### src/rtl/cache_pkg.sv
// ---------------------------------------------------------------------------
// cache_pkg
// Shared types and constants for the cache controllers and the line fetch
// engine.
//   fetch_cmd_t     : encoding of the fetch command bus (2'b1x is a no-op)
//   fetch_state_t   : state of the line fetch engine
//   line_offset_bits: byte-offset width of one cache line
//   LINE_OFFSET_W   : line byte-offset width for the default geometry
//                     (32 words of 32 bits)
// ---------------------------------------------------------------------------
package cache_pkg;

  typedef enum logic [1:0] {
    FETCH_WB   = 2'b00,
    FETCH_FILL = 2'b01
  } fetch_cmd_t;

  typedef enum logic [3:0] {
    ST_IDLE,
    ST_NOP,
    ST_WB_ADDR,
    ST_WB_RD,
    ST_WB_DATA,
    ST_WB_RESP,
    ST_FILL_ADDR,
    ST_FILL_DATA,
    ST_DONE
  } fetch_state_t;

  // Number of low byte-address bits covered by one line of `words` words,
  // each `word_bits` wide.
  function automatic int line_offset_bits(input int words, input int word_bits);
    return $clog2(words * word_bits / 8);
  endfunction

  localparam int LINE_OFFSET_W = line_offset_bits(32, 32);

endpackage

### src/rtl/line_fetch_engine.sv
// ---------------------------------------------------------------------------
// line_fetch_engine
// Executes one cache-line transfer at a time between the local data RAM and
// external memory.
//   writeback : read the line word by word from the RAM and stream it out as
//               an external write burst, then wait for the burst response.
//   fill      : accept an external read burst and write each beat straight
//               into the RAM.
//   no-op     : complete without touching RAM or external memory.
// fetch_done pulses for one cycle when a command completes.
//
// Ports
//   clk, rst_n                 clock, asynchronous active-low reset
//   fetch_req/cmd/tag/addr     command from the controllers
//   fetch_gnt                  high while idle (command accepted on req)
//   fetch_done                 one-cycle completion pulse
//   mem_raddr/ren/rready/rdata RAM read port ({tag, beat} word address,
//                              data returns the cycle after the accept)
//   mem_waddr/wen/wready/wdata RAM write port
//   ext_rd_*                   external read burst (request, beats in)
//   ext_wr_*                   external write burst (request, beats out,
//                              commit response)
// ---------------------------------------------------------------------------
module line_fetch_engine
  import cache_pkg::*;
#(
  parameter int addr_width = 32,
  parameter int list_depth = 4,
  parameter int data_width = 32,
  parameter int list_width = 32
) (
  input  logic                                              clk,
  input  logic                                              rst_n,
  input  logic                                              fetch_req,
  input  logic [1:0]                                        fetch_cmd,
  input  logic [$clog2(list_depth)-1:0]                     fetch_tag,
  input  logic [addr_width-1:0]                             fetch_addr,
  output logic                                              fetch_gnt,
  output logic                                              fetch_done,
  output logic [$clog2(list_depth)+$clog2(list_width)-1:0]  mem_raddr,
  output logic                                              mem_ren,
  input  logic                                              mem_rready,
  input  logic [data_width-1:0]                             mem_rdata,
  output logic [$clog2(list_depth)+$clog2(list_width)-1:0]  mem_waddr,
  output logic                                              mem_wen,
  input  logic                                              mem_wready,
  output logic [data_width-1:0]                             mem_wdata,
  output logic                                              ext_rd_req,
  output logic [addr_width-1:0]                             ext_rd_addr,
  input  logic                                              ext_rd_gnt,
  input  logic                                              ext_rd_valid,
  input  logic [data_width-1:0]                             ext_rd_data,
  output logic                                              ext_rd_ready,
  output logic                                              ext_wr_req,
  output logic [addr_width-1:0]                             ext_wr_addr,
  input  logic                                              ext_wr_gnt,
  output logic                                              ext_wr_valid,
  output logic [data_width-1:0]                             ext_wr_data,
  output logic                                              ext_wr_last,
  input  logic                                              ext_wr_ready,
  input  logic                                              ext_wr_resp
);

  localparam int TW = $clog2(list_depth);
  localparam int BW = $clog2(list_width);
  localparam int OW = line_offset_bits(list_width, data_width);

  // Clears the byte offset within a line so bursts always start aligned.
  localparam logic [addr_width-1:0] ADDR_MASK = {addr_width{1'b1}} << OW;
  localparam logic [BW-1:0]         LAST_BEAT = BW'(list_width - 1);

  fetch_state_t          state_reg;
  logic [BW-1:0]         beat_reg;
  logic [TW-1:0]         tag_reg;
  logic [addr_width-1:0] addr_reg;
  logic [data_width-1:0] hold_reg;
  // Set for the cycle in which RAM read data is on mem_rdata.
  logic                  rd_pend_reg;

  logic in_fill_data;
  logic last_beat;

  assign in_fill_data = (state_reg == ST_FILL_DATA);
  assign last_beat    = (beat_reg == LAST_BEAT);

  always_ff @(posedge clk or negedge rst_n) begin
    if (!rst_n) begin
      state_reg   <= ST_IDLE;
      beat_reg    <= '0;
      tag_reg     <= '0;
      addr_reg    <= '0;
      hold_reg    <= '0;
      rd_pend_reg <= 1'b0;
    end else begin
      rd_pend_reg <= 1'b0;
      if (rd_pend_reg) begin
        hold_reg <= mem_rdata;
      end

      case (state_reg)
        ST_IDLE: begin
          if (fetch_req) begin
            tag_reg  <= fetch_tag;
            addr_reg <= fetch_addr & ADDR_MASK;
            case (fetch_cmd)
              FETCH_WB:   state_reg <= ST_WB_ADDR;
              FETCH_FILL: state_reg <= ST_FILL_ADDR;
              default:    state_reg <= ST_NOP;
            endcase
          end
        end

        ST_NOP: state_reg <= ST_DONE;

        ST_WB_ADDR: begin
          if (ext_wr_gnt) begin
            state_reg <= ST_WB_RD;
          end
        end

        ST_WB_RD: begin
          if (mem_rready) begin
            rd_pend_reg <= 1'b1;
            state_reg   <= ST_WB_DATA;
          end
        end

        ST_WB_DATA: begin
          if (ext_wr_ready) begin
            if (last_beat) begin
              beat_reg  <= '0;
              state_reg <= ST_WB_RESP;
            end else begin
              beat_reg  <= beat_reg + BW'(1);
              state_reg <= ST_WB_RD;
            end
          end
        end

        ST_WB_RESP: begin
          if (ext_wr_resp) begin
            state_reg <= ST_DONE;
          end
        end

        ST_FILL_ADDR: begin
          if (ext_rd_gnt) begin
            state_reg <= ST_FILL_DATA;
          end
        end

        ST_FILL_DATA: begin
          if (ext_rd_valid && mem_wready) begin
            if (last_beat) begin
              beat_reg  <= '0;
              state_reg <= ST_DONE;
            end else begin
              beat_reg <= beat_reg + BW'(1);
            end
          end
        end

        ST_DONE: state_reg <= ST_IDLE;

        default: state_reg <= ST_IDLE;
      endcase
    end
  end

  assign fetch_gnt  = (state_reg == ST_IDLE);
  assign fetch_done = (state_reg == ST_DONE);

  // Writeback side: one RAM read per beat, then present that word.
  assign mem_raddr    = {tag_reg, beat_reg};
  assign mem_ren      = (state_reg == ST_WB_RD);
  assign ext_wr_req   = (state_reg == ST_WB_ADDR);
  assign ext_wr_addr  = addr_reg;
  assign ext_wr_valid = (state_reg == ST_WB_DATA);
  assign ext_wr_last  = (state_reg == ST_WB_DATA) && last_beat;
  // The first WB_DATA cycle forwards the RAM data directly; later cycles of
  // a stalled beat replay it from the hold register.
  assign ext_wr_data  = rd_pend_reg ? mem_rdata : hold_reg;

  // Fill side: external beats pass straight through to the RAM write port,
  // throttled by the RAM's write ready.
  assign ext_rd_req   = (state_reg == ST_FILL_ADDR);
  assign ext_rd_addr  = addr_reg;
  assign ext_rd_ready = in_fill_data && mem_wready;
  assign mem_waddr    = {tag_reg, beat_reg};
  assign mem_wen      = in_fill_data && ext_rd_valid;
  assign mem_wdata    = in_fill_data ? ext_rd_data : '0;

endmodule

### config.mk
export PLATFORM = asap7
export DESIGN_NAME = line_fetch_engine
export DESIGN_NICKNAME = d
export VERILOG_FILES = /design/src/rtl/cache_pkg.sv /design/src/rtl/line_fetch_engine.sv
export SDC_FILE = /design/constraint.sdc
export NUM_CORES = 1
export LEC_CHECK = 0
export BUFFER_PORTS_ARGS = -buffer_cell BUFx4_ASAP7_75t_R
export CAP_MARGIN = 20
export CELL_PAD_IN_SITES_DETAIL_PLACEMENT = 0
export CELL_PAD_IN_SITES_GLOBAL_PLACEMENT = 1
export CORE_ASPECT_RATIO = 0.5
export CORE_UTILIZATION = 35
export CORNER = BC
export DETAILED_ROUTE_END_ITERATION = 6
export GPL_TIMING_DRIVEN = 0
export PLACE_DENSITY_LB_ADDON = 0.12
export SYNTH_ARGS = -nofsm -noshare
export SYNTH_HDL_FRONTEND = slang
export SYNTH_SLANG_ARGS = --single-unit
### constraint.sdc
# times in ps, capacitances in fF
create_clock -name clk -period 315 [get_ports clk]
set_clock_uncertainty 15 [all_clocks]
set_input_delay 63 -clock clk [delete_from_list [all_inputs] [get_ports clk]]
set_output_delay 63 -clock clk [all_outputs]
set_load 5 [all_outputs]
==> results.cfg, run 1 <==
[outcome]
outcome = finished clean

[synth]
synthArstFlopShare = 1.000
synth_area_leaders = DFFASRHQNx1, BUFx2, AND2x2
synth_ff_type = DFFASRHQNx1
synth_top_cell_by_area = DFFASRHQNx1
netlist.area_leader.share = 0.4972
synth-seq-cells = 69
netlist_top_cells_count = DFFASRHQNx1, BUFx2, AND2x2, INVx1, NAND2x1
syn_inst = 380
ys_seq_area_frac = 0.4972
synth.most_common_cell = DFFASRHQNx1
avgSynthCellArea_um2 = 0.1384
syn_area_um2 = 52.61
ys.warnings.count = 1
synthDistinctLibCells = 28

[finish]
largest_reg_flops = 32
drive_gt1_frac = 0.5681
layout.nets = 825
finalCoreUtilization = 0.5833
final_area_um2 = 84.36
insertedDiodeCount = 0
num-fill-cells = 849
area_growth_pct = 60.36

[placed_design]
place_congestion = 0.5906
dpl_cell_area_um2 = 82.35
portBuffers = 239
place_ws_ps = 54.63
dp_hpwl_um = 1158

[drt]
finalWirelength_um = 1426
vias_per_cell = 5.853
m4_length_um = 231
drtPass1Iterations = 3
drc = 0
via_count = 4577
wl_m3_um = 586
wl_per_cell_um = 1.824
drt-m2-wl_um = 467
antenna_left = 0
drtIter0Drc = 97

[power_and_ir_drop]
power.density_mw_per_mm2 = 29810
irDropWorstVdd_v = 0.005809
p_leak_nw = 48.12

[job]
cap_violations = 0

[critical_path]
worst_ep_arrival_time_ps = 226
rr_worst_depth = 6
cp_data_required_time_ps = 237
critPathKind = reg -> out
worst_setup_path_end_kind = primary output
critPathLaunchType = flop
crit_fanout = 10

[die]
die_area_um2 = 206.3
start_util = 0.3637
core-area_um2 = 144.6
ios = 261
num_rows = 31
die_h_um = 10.67
dieWidth_um = 19.34

[timing]
rsz0062_at_grt = no
slew_violations = 0
fmax_ghz = 3.287
setup_viol = 0
worst_pin_slew_ps = 142.8
hold_viol_final = 0
setup_slack_ps = 10.77
min_period_ps = 304.2
max_slew_margin = 0.5539
fin_tns_setup_ps = 0
holdWs_ps = 15.98
finalCritPeriodShare = 0.9658

[clock_network]
cts.clk_slew.worst_paths_ps = 17
htreeDepth = 3
clock_latency_ps = 46
clock_sinks = 69
root_buffer = BUFx4
clockBufferDepth = 2
cts_buffers = 9
cts_tree = built
cts_hold_buf = 0

[min_path]
hold_path.class = in -> async

[global_route]
grt_use_total = 0.08513
grt_max_degree = 70
grt_pass1_vias = 4497
grt_pass1_wl_um = 2192
overflow = 0
[final cells by class]
type	count	area (um2)	area share
clock inverters	5	0.4082	0.004839
flip-flops and latches	69	26.16	0.3101
well taps	62	1.808	0.02143
plain buffers	67	5.059	0.05997
repair buffers	243	24.74	0.2933
clock buffers	11	1.225	0.01452
multi-input cells	201	19.54	0.2316
inverters	41	1.793	0.02126
tie cells	83	3.630	0.04303
[layout by cell type, fill, tap and decap left out, types with 2 or more instances in the layout]
master	n
AND2x2	41
AND3x1	27
AND4x1	5
AO21x1	28
BUFx2	64
BUFx3	6
BUFx4	248
BUFx6f	2
DFFASRHQNx1	69
INVx1	41
INVx3	2
INVx4	3
NAND2x1	36
OA21x2	31
OAI21x1	9
OR3x1	7
TIEHIx1	69
TIELOx1	14
XNOR2x2	4
[path summary, 6_finish.rpt]
path	from	slack (ps)	endpoint
setup / recovery	state_reg[1]	11	mem_wdata[6]
hold / removal	rst_n	16	beat_reg[2]
setup reg to reg	state_reg[3]	78	state_reg[2]
hold reg to reg	hold_reg[22]	21	hold_reg[22]
max in group asynchronous	rst_n	230	hold_reg[31]
min in group clk	mem_rdata[22]	17	hold_reg[22]
[stage by stage]
step	instances	total power, mW
after global routing	782	2.594
after floorplan	461	1.708
after global placement	762	2.284
after CTS	780	2.524
after detailed placement	762	2.290
final	782	2.515
[per-layer routing]
metal / track usage / share of wire
M2: 0.1581 / 0.33
M3: 0.1456 / 0.41
M4: 0.07252 / 0.16
M5: 0.05056 / 0.098
M6: 0 / 0
M7: 0 / 0
[worst max-delay path: stages (launching register included)]
cell and delay (ps):
DFFASRHQNx1 54, NOR2x1 13, AND3x1 20, BUFx2 23
BUFx2 26, AND2x2 19, BUFx4 21
[cells by family after synthesis]
| logic type | share of synthesized area |
|---|---|
| XOR/XNOR | 0.01524 |
| AO/OA/AOI/OAI | 0.1508 |
| buffers and inverters | 0.1297 |
| AND/OR/NAND/NOR | 0.2054 |
| other | 0.001663 |
| flip-flops | 0.4972 |
[power by group]
group / switching [mW] / internal, mW / total [mW]
Sequential: 0.0751 / 0.557 / 0.632
Clock: 0.125 / 0.103 / 0.227
Combinational: 0.858 / 0.798 / 1.66
[timing repair]
action / 4_1_cts / 5_1_grt
setup buffers: 2 / 2
setup endpoints to repair: 1 / 31
endpoints found under the hold margin: 0 / 0
resized for setup: 0 / 2
No activity file was read; power rests on OpenSTA's default activity.
==> run 2, diff against run 1 <==
--- a/config.mk
+++ b/config.mk
@@ -10,10 +10,10 @@
 export CELL_PAD_IN_SITES_DETAIL_PLACEMENT = 0
 export CELL_PAD_IN_SITES_GLOBAL_PLACEMENT = 1
 export CORE_ASPECT_RATIO = 0.5
-export CORE_UTILIZATION = 35
+export CORE_MARGIN = 1.2
+export CORE_UTILIZATION = 30
 export CORNER = BC
 export DETAILED_ROUTE_END_ITERATION = 6
-export GPL_TIMING_DRIVEN = 0
 export PLACE_DENSITY_LB_ADDON = 0.12
 export SYNTH_ARGS = -nofsm -noshare
 export SYNTH_HDL_FRONTEND = slang
==> constraint.sdc (replaced) <==
# times in ps, capacitances in fF
create_clock -name clk -period 260 [get_ports clk]
set_clock_uncertainty 15 [all_clocks]
set_input_delay 52 -clock clk [delete_from_list [all_inputs] [get_ports clk]]
set_output_delay 52 -clock clk [all_outputs]
set_load 5 [all_outputs]
==> run 2 against run 1 <==
Net effect:
- via count is 3.9% lower
- sequential power up 23%
- critical endpoint is now mem_wdata[19]
- core utilization down 8.4 points
- highest routed layer unchanged
- sequential share of layout area down 0.49 points
- first-iteration DRC count fell by 46%
- largest cell class unchanged
- worst setup slack got worse by 9.3 ps
==> results.cfg, run 2 (synthesis results as in run 1) <==
[placed_design]
dp_hpwl_um = 1161
place_congestion = 0.5392
portBuffers = 239
dpl_cell_area_um2 = 78.46
place_ws_ps = 26.73

[finish]
layout.nets = 786
area_growth_pct = 62.91
insertedDiodeCount = 0
final_common_cell = BUFx4
final_area_um2 = 85.70
largest_reg_flops = 32
drive_gt1_frac = 0.5668
layout_common_cells = BUFx4, DFFASRHQNx1, TIEHIx1

[timing]
rsz0062_at_grt = yes
slew_violations = 0
setup_viol = 0
min_period_ps = 258.6
max_slew_margin = 0.5308
worst_pin_slew_ps = 150.1
finalCritPeriodShare = 0.9945
holdWs_ps = 4.482
fmax_ghz = 3.867
hold_viol_final = 0
setup_slack_ps = 1.430

[global_route]
grt_pass1_vias = 4378
overflow = 0
grt_pass1_wl_um = 2240
grt_max_degree = 70
grt_use_total = 0.07196

[critical_path]
critPathMaxStageDelay_ps = 52
worst_ep_arrival_time_ps = 192
worst_setup_path_end_kind = primary output
critPathBufInv = 2
cp_common_cell = BUFx6f
cp_data_required_time_ps = 193
cp_top_family = simple AND/OR/NAND/NOR gates
critPathKind = reg -> out
critPathLaunchType = flop
crit_slowest_cell = DFFASRHQNx1
crit_fanout = 8
worstPathCellList = NOR2x1 -> AND3x4 -> BUFx6f -> AND2x2 -> BUFx6f

[clock_network]
htreeDepth = 3
clockBufferDepth = 2
cts.clk_slew.worst_paths_ps = 18
root_buffer = BUFx4
cts_hold_buf = 0
clock_sinks = 69
cts_tree = built
cts_buffers = 9
clock_latency_ps = 46

[die]
die_h_um = 11.76
num_rows = 34
die_area_um2 = 248.5
ios = 261
dieWidth_um = 21.13
start_util = 0.3067
core-area_um2 = 171.5

[outcome]
outcome = finished clean

[drt]
wl_per_cell_um = 2.008
vias_per_cell = 5.874
m4_length_um = 225
wl_m3_um = 603
via_count = 4400
drtPass1Iterations = 4
finalWirelength_um = 1504
drc = 0
antenna_left = 0
drtIter0Drc = 52
drt-m2-wl_um = 537

[job]
cap_violations = 0

[power_and_ir_drop]
power.density_mw_per_mm2 = 36230
irDropWorstVdd_v = 0.008967
p_leak_nw = 53.22

[min_path]
hold_path.class = in -> async
run 2: cell types whose count changed in the layout (fill, tap and decap cells not counted), moves of 4 or more:
cell     delta
BUFx2      -62
BUFx4      -34
BUFx12f     +4
NAND2x2    +11
BUFx6f     +38
BUFx3      +15
NAND2x1    -11
run 2: where the power goes:
group,leakage [nW],internal [mW],switching [mW]
sequential,8.04,0.674,0.103
clock,1.28,0.129,0.153
combinational,43.9,0.996,1.05
total,53.2,1.80,1.31
run 2: stage by stage:
stage	power, mW	utilization	instances	TNS, ps
after floorplan	2.069	-	461	0
after global placement	2.673	0.4574	710	0
after detailed placement	2.678	0.4574	710	0
after CTS	3.071	0.4887	743	-12.14
after global routing	3.208	0.4997	749	-189.1
final	3.105	0.4997	749	0
run 2: timing repair:
action,4_1_cts,5_1_grt
setup endpoints to repair,68,60
gates cloned,3,1
resized for setup,82,29
setup buffers,14,5
pin swaps,5,14
run 2: routing by layer:
| layer | track usage | vias to the layer above | part of all wire |
|---|---|---|---|
| M5 | 0.03679 | 0 | 0.092 |
| M1 | - | 1674 | - |
| M4 | 0.05900 | 148 | 0.15 |
| M7 | 0 | - | 0 |
| M3 | 0.1235 | 342 | 0.40 |
| M6 | 0 | 0 | 0 |
| M2 | 0.1395 | 2236 | 0.36 |
run 2: final cells by class:
class | count | area, um2
fillers | 952 | 85.82
well taps | 68 | 1.983
clock inverters | 4 | 0.3645
tie cells | 83 | 3.630
repair buffers | 271 | 29.85
clock buffers | 12 | 1.298
flip-flops and latches | 69 | 26.16
inverters | 41 | 1.837
multi-input cells | 201 | 20.59
run 2: path summary, 6_finish.rpt:
kind | cells past startpoint | slack [ps] | endpoint | startpoint
setup reg to reg | 7 | 21 | state_reg[2] | state_reg[0]
min in group clk | 3 | 6 | hold_reg[22] | mem_rdata[22]
hold / removal | 1 | 4 | hold_reg[30] | rst_n
max in group asynchronous | 1 | 181 | state_reg[2] | rst_n
hold reg to reg | 1 | 21 | hold_reg[30] | hold_reg[30]
setup / recovery | 5 | 1 | mem_wdata[19] | state_reg[2]
==> run 3, diff against run 2 <==
--- a/config.mk
+++ b/config.mk
@@ -11,7 +11,7 @@
 export CELL_PAD_IN_SITES_GLOBAL_PLACEMENT = 1
 export CORE_ASPECT_RATIO = 0.5
 export CORE_MARGIN = 1.2
-export CORE_UTILIZATION = 30
+export CORE_UTILIZATION = 33
 export CORNER = BC
 export DETAILED_ROUTE_END_ITERATION = 6
 export PLACE_DENSITY_LB_ADDON = 0.12
==> constraint.sdc (replaced) <==
# times in ps, capacitances in fF
create_clock -name clk -period 280 [get_ports clk]
set_clock_uncertainty 15 [all_clocks]
set_input_delay 56 -clock clk [delete_from_list [all_inputs] [get_ports clk]]
set_output_delay 56 -clock clk [all_outputs]
set_load 5 [all_outputs]
==> run 3 against run 2 <==
Net effect:
- combinational power is 12% lower
- worst hold slack better by 4.0 ps
- sequential power shrank 8.5%
- worst setup slack better by 6.0 ps
- register-to-register slack better by 28 ps
- die area down 7.7%
- total power shrank 11%
- largest cell class unchanged
- highest routed layer unchanged
==> results.cfg, run 3 (synthesis results as in run 1) <==
[outcome]
outcome = finished clean

[drt]
via_count = 4263
vias_per_cell = 5.840
m4_length_um = 234
antenna_left = 0
wl_per_cell_um = 1.968
drtIter0Drc = 71
wl_m3_um = 554
finalWirelength_um = 1437
drc = 0
drtPass1Iterations = 4
drt-m2-wl_um = 510

[timing]
min_period_ps = 272.6
setup_viol = 0
worst_pin_slew_ps = 144.3
fmax_ghz = 3.668
slew_violations = 0
finalCritPeriodShare = 0.9736
max_slew_margin = 0.5491
hold_viol_final = 0

[global_route]
overflow = 0
grt_max_degree = 70
grt_pass1_vias = 4133
grt_pass1_wl_um = 2162
grt_use_total = 0.07522

[critical_path]
critPathLaunchType = flop
worst_setup_path_end_kind = primary output
worst_ep_arrival_time_ps = 202
r2r_start = state_reg[2]
crit_start = state_reg[2]
crit_fanout = 18
critPathKind = reg -> out
cp_data_required_time_ps = 209

[placed_design]
dp_hpwl_um = 1152
place_congestion = 0.5394
portBuffers = 239
dp_cells = 704

[die]
die_h_um = 11.33
start_util = 0.3427
core-area_um2 = 153.5
ios = 261
dieWidth_um = 20.26
die_area_um2 = 229.4
num_rows = 32

[power_and_ir_drop]
p_leak_nw = 46.96
power.density_mw_per_mm2 = 33810
irDropWorstVdd_v = 0.007238

[finish]
area_growth_pct = 55.29
insertedDiodeCount = 0
num-fill-cells = 866
final_cells = 730
layout_common_cells = BUFx4, DFFASRHQNx1, TIEHIx1
final_common_cell = BUFx4
finalCoreUtilization = 0.5322
layout.nets = 771
largest_reg_flops = 32
drive_gt1_frac = 0.5420

[clock_network]
clock_latency_ps = 46
cts_tree = built
root_buffer = BUFx4
clockBufferDepth = 2
cts_hold_buf = 0
clock_sinks = 69
htreeDepth = 3
cts.clk_slew.worst_paths_ps = 17
cts_buffers = 9

[job]
cap_violations = 0

[min_path]
hold_path.class = in -> async
[run 3: power by group]
part           total (mW)  switching (mW)  internal, mW
Combinational        1.80           0.950         0.846
Sequential          0.711          0.0847         0.626
Clock               0.255           0.139         0.116
Total                2.76            1.17          1.59
[run 3: path summary, 6_finish.rpt]
kind,cells past startpoint,end,slack (ps)
worst max-delay path,5,ext_rd_ready,7
worst min-delay path,1,hold_reg[30],9
worst max register to register,6,state_reg[2],49
worst min register to register,1,hold_reg[30],21
max in group asynchronous,1,ext_rd_addr[29],200
min in group clk,3,hold_reg[4],11
[run 3: layout make-up]
class,count,area (um2),area share
sequential,69,26.16,0.3202
multi-input combinational,201,20.21,0.2474
clock buffer,11,1.225,0.01499
timing repair buffer,256,26.36,0.3227
tie,83,3.630,0.04444
clock inverter,5,0.4082,0.004997
tap,64,1.866,0.02284
inverter,41,1.837,0.02249
[run 3: metal layers]
| metal | part of all wire | track usage | vias up |
|---|---|---|---|
| M1 | - | - | 1644 |
| M2 | 0.35 | 0.1478 | 2144 |
| M3 | 0.39 | 0.1229 | 340 |
| M4 | 0.16 | 0.06512 | 135 |
| M5 | 0.095 | 0.04013 | 0 |
| M6 | 0 | 0 | 0 |
| M7 | 0 | 0 | - |
[run 3: per-stage QoR]
stage               hold slack (ps)  cell area [um2]  power [mW]  setup TNS, ps  worst slack (ps)
finish                        8.524            81.69       2.762              0             7.380
global route                  7.244            81.69       2.860         -4.121           -0.5710
CTS                           8.762            80.20       2.752              0           0.06804
detailed placement            21.45            78.05       2.478              0             41.89
global placement              21.25            78.05       2.472              0             42.91
floorplan                     24.10            56.15       1.922              0             53.01
[run 3: repair_timing]
action	4_1_cts	5_1_grt
endpoints found under the setup margin	40	49
resized for setup	3	24
setup buffers	5	3
cloned	0	2
pin swaps	0	4
[run 3: critical path, stage by stage (launching register included)]
cell,delay (ps)
DFFASRHQNx1,54
NOR2x1,18
AND3x4,25
BUFx12f,17
AND2x2,15
BUFx4,21
